**src/rtl/fetch_stage.sv**
```systemverilog
// fetch_stage: RV32I instruction fetch with the PC register, the imem request port and the IF/ID latch.
// It tolerates variable-latency imem, parks a word across a stall and drains a stale request after a redirect.
//
// state    | meaning
// ST_RUN   | request outstanding at r_pc; completion loads IF/ID or parks the word
// ST_HOLD  | word parked in r_buf while IF/ID is stalled; no request issued
// ST_DRAIN | stale request at r_pc still in flight; r_pend holds the redirect target
module fetch_stage #(
  parameter logic [31:0] RESET_PC  = 32'h0000_0000,
  parameter logic [31:0] NOP_INSTR = 32'h0000_0013
) (
  input  logic        i_clk,
  input  logic        i_rst,
  input  logic        i_stall_IF,
  input  logic        i_flush_IF,
  input  logic        i_jal_ID,
  input  logic [31:0] i_jal_target_ID,
  input  logic        i_redirect_EX,
  input  logic [31:0] i_target_EX,
  output logic        o_imem_req,
  output logic [31:0] o_imem_addr,
  input  logic [31:0] i_imem_rdata,
  input  logic        i_imem_ready,
  output logic [31:0] o_pc_IF,
  output logic [31:0] o_pc_ID,
  output logic [31:0] o_instr_ID,
  output logic        o_valid_ID
);

  typedef enum logic [1:0] {
    ST_RUN   = 2'd0,
    ST_HOLD  = 2'd1,
    ST_DRAIN = 2'd2
  } state_t;

  state_t      r_state, w_state_nxt;
  logic [31:0] r_pc, w_pc_nxt;
  logic [31:0] r_pend, w_pend_nxt;
  logic [31:0] r_buf, w_buf_nxt;
  logic [31:0] r_pc_id, w_pc_id_nxt;
  logic [31:0] r_instr_id, w_instr_id_nxt;
  logic        r_valid_id, w_valid_id_nxt;

  logic        w_redir;
  logic        w_squash;
  logic        w_bubble;
  logic [31:0] w_tgt_raw;
  logic [31:0] w_tgt;
  logic [31:0] w_pc_inc;

  // EX redirect is older than the ID JAL, so it wins
  assign w_redir   = i_redirect_EX | i_jal_ID;
  assign w_tgt_raw = i_redirect_EX ? i_target_EX : i_jal_target_ID;
  assign w_tgt     = w_tgt_raw & ~32'd3;
  assign w_squash  = w_redir | i_flush_IF;
  assign w_pc_inc  = r_pc + 32'd4;

  assign o_imem_addr = r_pc;
  assign o_pc_IF     = r_pc;
  assign o_pc_ID     = r_pc_id;
  assign o_instr_ID  = r_instr_id;
  assign o_valid_ID  = r_valid_id;

  always_comb begin
    w_state_nxt    = r_state;
    w_pc_nxt       = r_pc;
    w_pend_nxt     = r_pend;
    w_buf_nxt      = r_buf;
    w_pc_id_nxt    = r_pc_id;
    w_instr_id_nxt = r_instr_id;
    w_valid_id_nxt = r_valid_id;
    w_bubble       = w_squash;
    o_imem_req     = 1'b0;

    case (r_state)
      ST_RUN: begin
        o_imem_req = 1'b1;
        if (w_redir) begin
          if (i_imem_ready) begin
            w_pc_nxt = w_tgt;
          end else begin
            w_pend_nxt  = w_tgt;
            w_state_nxt = ST_DRAIN;
          end
        end else if (!i_flush_IF) begin
          if (i_imem_ready && !i_stall_IF) begin
            w_pc_id_nxt    = r_pc;
            w_instr_id_nxt = i_imem_rdata;
            w_valid_id_nxt = 1'b1;
            w_pc_nxt       = w_pc_inc;
          end else if (i_imem_ready) begin
            w_buf_nxt   = i_imem_rdata;
            w_state_nxt = ST_HOLD;
          end else if (!i_stall_IF) begin
            w_bubble = 1'b1;
          end
        end
      end
      ST_HOLD: begin
        if (w_redir) begin
          w_pc_nxt    = w_tgt;
          w_state_nxt = ST_RUN;
        end else if (i_flush_IF) begin
          // parked word is squashed; refetch the same PC
          w_state_nxt = ST_RUN;
        end else if (!i_stall_IF) begin
          w_pc_id_nxt    = r_pc;
          w_instr_id_nxt = r_buf;
          w_valid_id_nxt = 1'b1;
          w_pc_nxt       = w_pc_inc;
          w_state_nxt    = ST_RUN;
        end
      end
      ST_DRAIN: begin
        o_imem_req = 1'b1;
        w_bubble   = 1'b1;
        if (i_imem_ready) begin
          w_pc_nxt    = w_redir ? w_tgt : r_pend;
          w_state_nxt = ST_RUN;
        end else if (w_redir) begin
          w_pend_nxt = w_tgt;
        end
      end
      default: begin
        w_state_nxt = ST_RUN;
      end
    endcase

    if (w_bubble) begin
      w_pc_id_nxt    = 32'd0;
      w_instr_id_nxt = NOP_INSTR;
      w_valid_id_nxt = 1'b0;
    end

    if (i_rst) begin
      o_imem_req = 1'b0;
    end
  end

  always_ff @(posedge i_clk) begin
    if (i_rst) begin
      r_state    <= ST_RUN;
      r_pc       <= RESET_PC;
      r_pend     <= 32'd0;
      r_buf      <= 32'd0;
      r_pc_id    <= 32'd0;
      r_instr_id <= NOP_INSTR;
      r_valid_id <= 1'b0;
    end else begin
      r_state    <= w_state_nxt;
      r_pc       <= w_pc_nxt;
      r_pend     <= w_pend_nxt;
      r_buf      <= w_buf_nxt;
      r_pc_id    <= w_pc_id_nxt;
      r_instr_id <= w_instr_id_nxt;
      r_valid_id <= w_valid_id_nxt;
    end
  end

endmodule

```
**config.mk**
```make
export PLATFORM = ihp-sg13g2
export DESIGN_NAME = fetch_stage
export DESIGN_NICKNAME = d
export VERILOG_FILES = /design/src/rtl/fetch_stage.sv
export SDC_FILE = /design/constraint.sdc
export NUM_CORES = 1
export LEC_CHECK = 0
export BUFFER_PORTS_ARGS = -buffer_cell sg13g2_buf_2
export CAP_MARGIN = 40
export CORE_UTILIZATION = 40
export DETAILED_ROUTE_END_ITERATION = 10
export PLACE_DENSITY = 0.59
export SLEW_MARGIN = 25
export SYNTH_ARGS = -nofsm -noshare
export SYNTH_HDL_FRONTEND = slang
export SYNTH_SLANG_ARGS = --single-unit
```
**constraint.sdc**
```tcl
create_clock -name i_clk -period 3.4 [get_ports i_clk]
set_clock_uncertainty 0.15 [all_clocks]
set_input_delay 1.02 -clock i_clk [delete_from_list [all_inputs] [get_ports i_clk]]
set_output_delay 1.02 -clock i_clk [all_outputs]
set_load 0.05 [all_outputs]
```
# [Word level (Yosys, flattened, before mapping)]
# Cells that the tools add are included.
[word_totals] regBits=163 in_bits=103
[op_classes] n_reduce_logical=13 n_bitwise=5 n_eq_ne=21 n_mux=54 addsub=1
[ops] operator="$mux 32" n=25
[ops] operator="$pmux 32 s2" n=3
[ops] operator="$pmux 32 s3" n=1
[ops] operator="$add 32x3->32 const B" n=1
[ops] operator="$ne 3x3->1 const B" n=8
[ops] operator="$ne 2x2->1 const B" n=10
[ops] operator="$mux 2" n=9
[ops] operator="$reduce_and 7->1" n=2
[ops] operator="$mux 1" n=13
[ops] operator="$pmux 2 s3" n=1
[ops] operator="$reduce_and 6->1" n=1
[ops] operator="$reduce_and 5->1" n=1
[ops] operator="$ne 4x4->1 const B" n=1
[ops] operator="$pmux 1 s2" n=2
[ops] operator="$reduce_and 4->1" n=1
[ops] operator="$reduce_bool 2->1" n=2
[ops] operator="$reduce_or 2->1" n=2
[ops] operator="$not 1->1" n=3
[ops] operator="$reduce_bool 3->1" n=1
[ops] operator="$eq 2x1->1 const B" n=1
[ops] operator="$eq 2x2->1 const B" n=1
[ops] operator="$logic_not 2->1" n=1
[ops] operator="$or 1x1->1" n=2
[ops] operator="$logic_and 1x1->1" n=1
[ops] operator="$logic_not 1->1" n=1

# [Longest topological paths before layout]
# Gate-level depths: netlist of run 1.
[logic_depth] depth_word=9 ltp_mapped=9

# [Worst setup path before layout of run 1]
# OpenSTA, ideal clock, no wires.
[synth_path] path_kind="input-to-output" from="input i_rst" to="output o_imem_req" required_time_ps=2230 setup_slack_ps=492 path_stages=4 arrival_ps=1738 cell_sequence="buf_1 -> buf_1 -> buf_1 -> nor2_1"
[synth_between] elab_chain_cells=1
[synth_rtl] element="start, declared" line="13" source="input logic i_rst,"
[synth_rtl] element="$mux 1" line="135" source="if (i_rst) begin"
[synth_rtl] element="end, declared" line="20" source="output logic o_imem_req,"
# No other way between the ends.

# [Worst setup path in the final report of run 1]
# Same ends and word-level chain as after synthesis.

==> results.tsv, run 1 <==
metric	value	unit
yosysSeqAreaShare	48.35	%
grt_pass1_wl	61.01	mm
fin_crit	2.566	ns
critical_path_class	in -> out	
initial_utilization	40.70	%
crit_path_start_kind	primary input	
synth.most_common_cell	dfrbpq_1	
portBuffers	228	
synth_common_cells	dfrbpq_1, nor2_1, nand2_1	
drt_pass1_iterations	4	
violations	max-fanout violations	
drc	0	
critPathMaxFanout	5	
ir_drop	5.166	mV
place_area	19470	um2
synth_top_cell_area_share	48.35	%
viasPerCell	5.475	
htree_levels	5	
relSlewSlack	78.85	%
cts_tree	built	
cts_resized	0	
synth-compound-area-share	13.86	%
hold_violations	0	
design_area	20990	um2
core	40580	um2
fmax	0.3897	GHz
end_kind	primary output	
antenna_found_initial	0	
max-cap-violations	0	
ctsHoldBuffers	0	
clk_latency	0.37	ns
synth_largest_area_cell	dfrbpq_1	
nWellTaps	0	
fanout_violations	1	
synthMuxAreaShare	4.065	%
wl_per_cell	25.97	um
synth-seq-cells	163	
path_common_cell	buf_2	
ys_top_cells_by_area	dfrbpq_1, a21oi_1, nor2_1, nand2_1, mux2_1	
final_net_count	1635	
yosys_warnings	1	
synth_cell_type_count	32	
tns	0	ns
cts_made_buffers	49	
wl_metal3	19.13	mm
grt_setup_unrepaired	false	
cts_setup_buffers	0	
grt_max_degree	17	
setup_viol	0	
gr-total-overflow	0	
period_share	75.48	%
regArea	7985	um2
wl_metal2	19.94	mm
syn_to_final_growth	27.08	%
gp_congestion	0.5603	
slowest_stage	buf_2	
grt_pass1_vias	8807	
track_usage	9.198	%
die_y	238.2	um
multi_input_area	7229	um2
via_count	8393	
final_layout_size_suffix_gt1_share	18.53	%
slowest_delay	0.18	ns
avgSynthCellArea	14.91	um2
path_clk_slew	0.02	ns
detail-route-antenna-nets	0	
synth-simple-area-share	25.49	%
syn_area	16520	um2
worst_pin_slew	0.5303	ns
diodes	0	
cp.arrival	1.40	ns
synthCells	1108	
num_rows	53	
synth_xor_area_share	0.3515	%
dpl.hpwl	31.67	mm
die_w	238.2	um
dr.first_iter.drc_count	414	
clock-sinks	163	
clockBufferDepth	3	
critical_path_required	2.23	ns
cellLeakagePower	1316	nW
die_area	56740	um2
io_pins	233	
slew_violations	0	
fillers	2453	
cts_root_buffer	buf_8	
powerDensity	248.2	nW/um2
crit_chain	buf_2, nor2_1, buf_2	
routed-wl-metal4	735	um
drt-total-wl	39.81	mm
synth_comb_area_leader	simple AND/OR/NAND/NOR gates	
outcome	finished with violations	
hold_class	reg -> reg	
ys.flop_type	dfrbpq_1	
==> cell usage in the layout (no fill, tap or decap), drive strengths merged, types with 16 or more instances in the layout <==
cell type  netlist  layout
a21oi          136     136
a221oi          22      22
and2            35      35
buf            131     391
dfrbpq         163     163
inv             32      35
mux2            37      37
nand2          153     153
nand3           16      16
nand4           16      16
nor2           157     157
nor3            74      74
o21ai           58      58
tiehi            1     163
==> per-layer routing <==
metal,GRT usage [%],up-vias,part of all wire [%]
Metal5,0,-,0
Metal4,0,0,1.8
Metal3,15.89,102,48
Metal2,21.41,3756,50
Metal1,-,4535,-
==> final timing paths <==
kind	startpoint	endpoint	slack (ns)	cells after the start
worst max register to register	o_imem_addr[13]$_SDFFE_PP0P_	o_imem_addr[30]$_SDFFE_PP0P_	1.31	6
worst min register to register	r_pend[0]$_SDFFE_PP0P_	r_pend[0]$_SDFFE_PP0P_	0.13	1
worst max-delay path	i_rst	o_imem_req	0.83	3
worst min-delay path	r_pend[0]$_SDFFE_PP0P_	r_pend[0]$_SDFFE_PP0P_	0.13	1
==> area by class of cell <==
type	count	share of cell area (%)
Tie cell	163	5.636
Sequential cell	163	38.04
Clock inverter	3	0.07780
Multi-Input combinational cell	781	34.44
Inverter	32	0.8299
Clock buffer	49	7.166
Timing Repair Buffer	342	13.81
==> critical path: cells and delay by family <==
family / cells / cell delay [ns]
buffers and inverters: 2 / 0.27
AND/OR/NAND/NOR: 1 / 0.10
==> power by group <==
group	switching (mW)	total [mW]	internal, mW
logic	0.304	0.454	0.150
clock network	0.645	2.04	1.40
registers	0.0490	2.71	2.66
==> registers in the layout, indices dropped and copies added (netlist names) <==
register,flops
r_state,2
o_valid_ID,1
r_buf,32
o_pc_ID,32
o_imem_addr,32
o_instr_ID,32
r_pend,32
==> logic make-up (layout without fill, tap and decap cells) <==
family                 count (synthesis)  after routing
AO/OA/AOI/OAI                        234            234
XOR/XNOR                               4              4
buffers and inverters                163            426
flip-flops                           163            163
multiplexers                          37             37
other                                  1            163
AND/OR/NAND/NOR                      506            506
==> stage by stage <==
stage	instances	hold WS [ns]	setup WS, ns	power, mW	utilization, %
final	1533	0.1253	0.8337	5.209	51.72
after global routing	1533	0.1433	0.7728	5.383	51.72
after CTS	1533	0.1278	0.7938	5.238	51.72
after detailed placement	1481	0.1211	0.5176	3.188	47.97
after global placement	1481	0.1191	0.5441	3.183	47.97
after floorplan	1270	0.1045	0.4920	3.031	-
Power figures use the tool's default switching activity.
==> run 2: changes to the inputs <==
==> constraint.sdc (replaced) <==
create_clock -name i_clk -period 2.4 [get_ports i_clk]
set_clock_uncertainty 0.15 [all_clocks]
set_input_delay 0.72 -clock i_clk [delete_from_list [all_inputs] [get_ports i_clk]]
set_output_delay 0.72 -clock i_clk [all_outputs]
set_load 0.05 [all_outputs]
==> results.tsv, run 2 (same netlist as run 1, synthesis figures left out) <==
metric	value	unit
wl_per_cell	25.50	um
slew_violations	0	
fin_crit	2.025	ns
detail-route-antenna-nets	0	
slowest_delay	0.20	ns
dr.first_iter.drc_count	322	
powerDensity	348.9	nW/um2
violations	max-fanout violations	
grt_max_degree	17	
drc	0	
crit_chain	buf_2, nor2_1, buf_2	
diodes	0	
cts_resized	0	
syn_to_final_growth	28.13	%
die_area	56740	um2
crit_path_start_kind	primary input	
clock-sinks	163	
outcome	finished with violations	
relSlewSlack	80.30	%
grt_pass1_wl	60.29	mm
fanout_violations	1	
portBuffers	228	
die_y	238.2	um
dpl.hpwl	31.64	mm
cts_made_buffers	49	
grt_setup_unrepaired	false	
drt-total-wl	39.50	mm
num_rows	53	
mostFrequentLayoutCell	buf_2	
drt_pass1_iterations	4	
hold_class	reg -> reg	
hold_violations	0	
viasPerCell	5.465	
cp.arrival	1.15	ns
ctsHoldBuffers	0	
path_common_cell	buf_2	
rrSetupSlack	0.56	ns
gp_congestion	0.5664	
clockBufferDepth	3	
die_w	238.2	um
holdPathStages	1	
max-cap-violations	0	
setup_viol	0	
end_kind	primary output	
worst_pin_slew	0.4940	ns
final_cell_mix	buf_2, dfrbpq_1, tiehi	
fmax	0.4939	GHz
gr-total-overflow	0	
final_net_count	1651	
htree_levels	5	
cts_root_buffer	buf_8	
grt_pass1_vias	8789	
tns	0	ns
power.total	7.383	mW
critical_path_class	in -> out	
core	40580	um2
critPathMaxFanout	3	
clk_latency	0.37	ns
period_share	84.36	%
cts_tree	built	
antenna_found_initial	0	
r2r_cells	6	
io_pins	233	
initial_utilization	40.70	%
path_clk_slew	0.02	ns
critical_path_required	1.53	ns
final_layout_size_suffix_gt1_share	18.98	%
via_count	8465	
hold-worst-slack	0.1252	ns
ir_drop	10.04	mV
track_usage	9.109	%
cellLeakagePower	1313	nW
cts_setup_buffers	0	
slowest_stage	buf_2	
nWellTaps	0	
run 2: changes by cell type in the layout (fill, tap and decap cells not counted):
cell,previous run,this run
buf_2,229,235
buf_1,113,119
buf_8,33,35
buf_4,0,2
run 2: where the power goes:
group / internal [mW] / switching, mW
combinational: 0.220 / 0.437
clock: 1.98 / 0.910
sequential: 3.77 / 0.0635
run 2: path summary, 6_finish.rpt:
| path | start | to |
|---|---|---|
| worst max-delay path | i_rst | o_imem_req |
| worst min-delay path | r_pend[0]$_SDFFE_PP0P_ | r_pend[0]$_SDFFE_PP0P_ |
| worst max register to register | o_imem_addr[12]$_SDFFE_PP0P_ | o_imem_addr[29]$_SDFFE_PP0P_ |
| worst min register to register | r_pend[0]$_SDFFE_PP0P_ | r_pend[0]$_SDFFE_PP0P_ |
run 2: layer usage:
layer	routed length [um]	vias to the layer above	global-route usage (%)	share of wire (%)
Metal1	-	4563	-	-
Metal4	579	0	0.09112	1.5
Metal5	0	-	0	0
Metal2	20020	3815	21.07	51
Metal3	18890	87	15.77	48
run 2: cell type report:
cell class | instances | area [um2]
Fill cell | 2416 | 19420
Sequential cell | 163 | 7985
Multi-Input combinational cell | 781 | 7229
Timing Repair Buffer | 358 | 3072
Clock buffer | 49 | 1504
Tie cell | 163 | 1183
Inverter | 32 | 174.2
Clock inverter | 3 | 16.33
run 2: metrics by stage:
step	cell area [um2]	std cells	setup slack, ns	util, %
after floorplan	17690	1270	0.09197	-
after global placement	19640	1497	0.08442	48.40
after detailed placement	19640	1497	0.05787	48.40
after CTS	21160	1549	0.3901	52.15
after global routing	21160	1549	0.3438	52.15
final	21160	1549	0.3754	52.15
run 2: worst max-delay path, delay by kind of cell:
family / cells / cell delay, ns
buf+inv: 2 / 0.28
simple gates: 1 / 0.15
==> run 3: changes to the inputs <==
--- a/config.mk
+++ b/config.mk
@@ -9,7 +9,7 @@
 export CAP_MARGIN = 40
 export CORE_UTILIZATION = 40
 export DETAILED_ROUTE_END_ITERATION = 10
-export PLACE_DENSITY = 0.59
+export PLACE_DENSITY = 0.61
 export SLEW_MARGIN = 25
 export SYNTH_ARGS = -nofsm -noshare
 export SYNTH_HDL_FRONTEND = slang
==> constraint.sdc (replaced) <==
create_clock -name i_clk -period 1.85 [get_ports i_clk]
set_clock_uncertainty 0.15 [all_clocks]
set_input_delay 0.555 -clock i_clk [delete_from_list [all_inputs] [get_ports i_clk]]
set_output_delay 0.555 -clock i_clk [all_outputs]
set_load 0.05 [all_outputs]
==> results.tsv, run 3 (same netlist as run 1, synthesis figures left out) <==
metric	value	unit
tns	0	ns
r2r_cells	5	
path_depth	2	
drt_pass1_iterations	4	
wl_metal2	19.59	mm
grt_max_degree	17	
hold_class	reg -> reg	
ctsHoldBuffers	0	
fin_crit	1.681	ns
setup_ws	0.1692	ns
htree_levels	5	
cellLeakagePower	1277	nW
routed-wl-metal4	823	um
relSlewSlack	87.16	%
cts_setup_buffers	0	
cts_resized	0	
die_area	56740	um2
worst_pin_slew	0.3219	ns
final_cell_mix	buf_2, dfrbpq_1, tiehi	
final_net_count	1704	
clock-sinks	163	
clk_latency	0.37	ns
track_usage	9.265	%
fanout_violations	1	
wl_per_cell	24.87	um
detail-route-antenna-nets	0	
setup_viol	0	
gr-total-overflow	0	
holdPathStages	1	
die_w	238.2	um
crit_path_start_kind	flip-flop	
dr.first_iter.drc_count	354	
num_rows	53	
max-cap-violations	0	
dpl.hpwl	32.23	mm
syn_to_final_growth	32.60	%
path_clk_slew	0.03	ns
slowest_delay	0.21	ns
ir_drop	9.283	mV
initial_utilization	40.70	%
drt-total-wl	39.84	mm
nWellTaps	0	
crit_chain	buf_1, buf_2	
slew_violations	0	
cp.arrival	0.98	ns
cts_root_buffer	buf_8	
crit_family	buffers and inverters	
critical_path_required	1.14	ns
grt_setup_unrepaired	false	
fmax	0.5949	GHz
crit_buf_inv	2	
cts_made_buffers	49	
period_share	90.86	%
violations	max-fanout violations	
clockBufferDepth	3	
end_kind	primary output	
grt_pass1_wl	62.04	mm
pre_cts_ws	0.0005280	ns
drc	0	
antenna_found_initial	0	
hold_violations	0	
via_count	8640	
io_pins	233	
powerDensity	440.0	nW/um2
gp_congestion	0.5691	
critical_path_class	reg -> out	
slowest_stage	buf_1	
outcome	finished with violations	
die_y	238.2	um
viasPerCell	5.393	
core	40580	um2
diodes	0	
cts_tree	built	
mostFrequentLayoutCell	buf_2	
final_layout_size_suffix_gt1_share	21.29	%
wl_metal3	19.42	mm
grt_pass1_vias	9203	
portBuffers	228	
critPathMaxFanout	8	
-- run 3: cell types whose count changed in the layout (fill, tap and decap cells not counted), sizes merged --
cell  before  now
buf      407  460
-- run 3: metrics by stage --
stage	cell area [um2]	utilization, %	hold WS [ns]	instances	power, mW
2_1_floorplan	17700	-	0.1045	1270	5.570
3_3_place_gp	20380	50.22	0.1193	1550	5.910
3_5_place_dp	20380	50.22	0.1213	1550	5.918
4_1_cts	21900	53.97	0.1295	1602	9.699
5_1_grt	21900	53.97	0.1430	1602	9.955
6_report	21900	53.97	0.1274	1602	9.638
-- run 3: path summary, 6_finish.rpt --
| check | from | endpoint | slack, ns |
|---|---|---|---|
| setup / recovery | o_imem_addr[18]$_SDFFE_PP0P_ | o_pc_IF[18] | 0.17 |
| hold / removal | r_pend[0]$_SDFFE_PP0P_ | r_pend[0]$_SDFFE_PP0P_ | 0.13 |
| setup reg to reg | o_imem_addr[6]$_SDFFE_PP0P_ | o_imem_addr[25]$_SDFFE_PP0P_ | 0.24 |
| hold reg to reg | r_pend[0]$_SDFFE_PP0P_ | r_pend[0]$_SDFFE_PP0P_ | 0.13 |
-- run 3: metal layers --
metal,global-route usage (%),share of wire [%],vias to the layer above
Metal5,0,0,-
Metal4,0.1671,2.1,0
Metal3,16.32,49,128
Metal2,21.00,49,3837
Metal1,-,-,4675
-- run 3: cell type report --
| type | instances | area (um2) |
|---|---|---|
| Tie cell | 163 | 1183 |
| Multi-Input combinational cell | 781 | 7232 |
| Sequential cell | 163 | 7985 |
| Fill cell | 2376 | 18680 |
| Clock inverter | 3 | 16.33 |
| Clock buffer | 49 | 1504 |
| Timing Repair Buffer | 411 | 3807 |
| Inverter | 32 | 174.2 |
-- run 3: report_power, final --
group          switching (mW)  internal [mW]
registers              0.0546           4.89
logic                   0.603          0.328
clock network            1.19           2.57
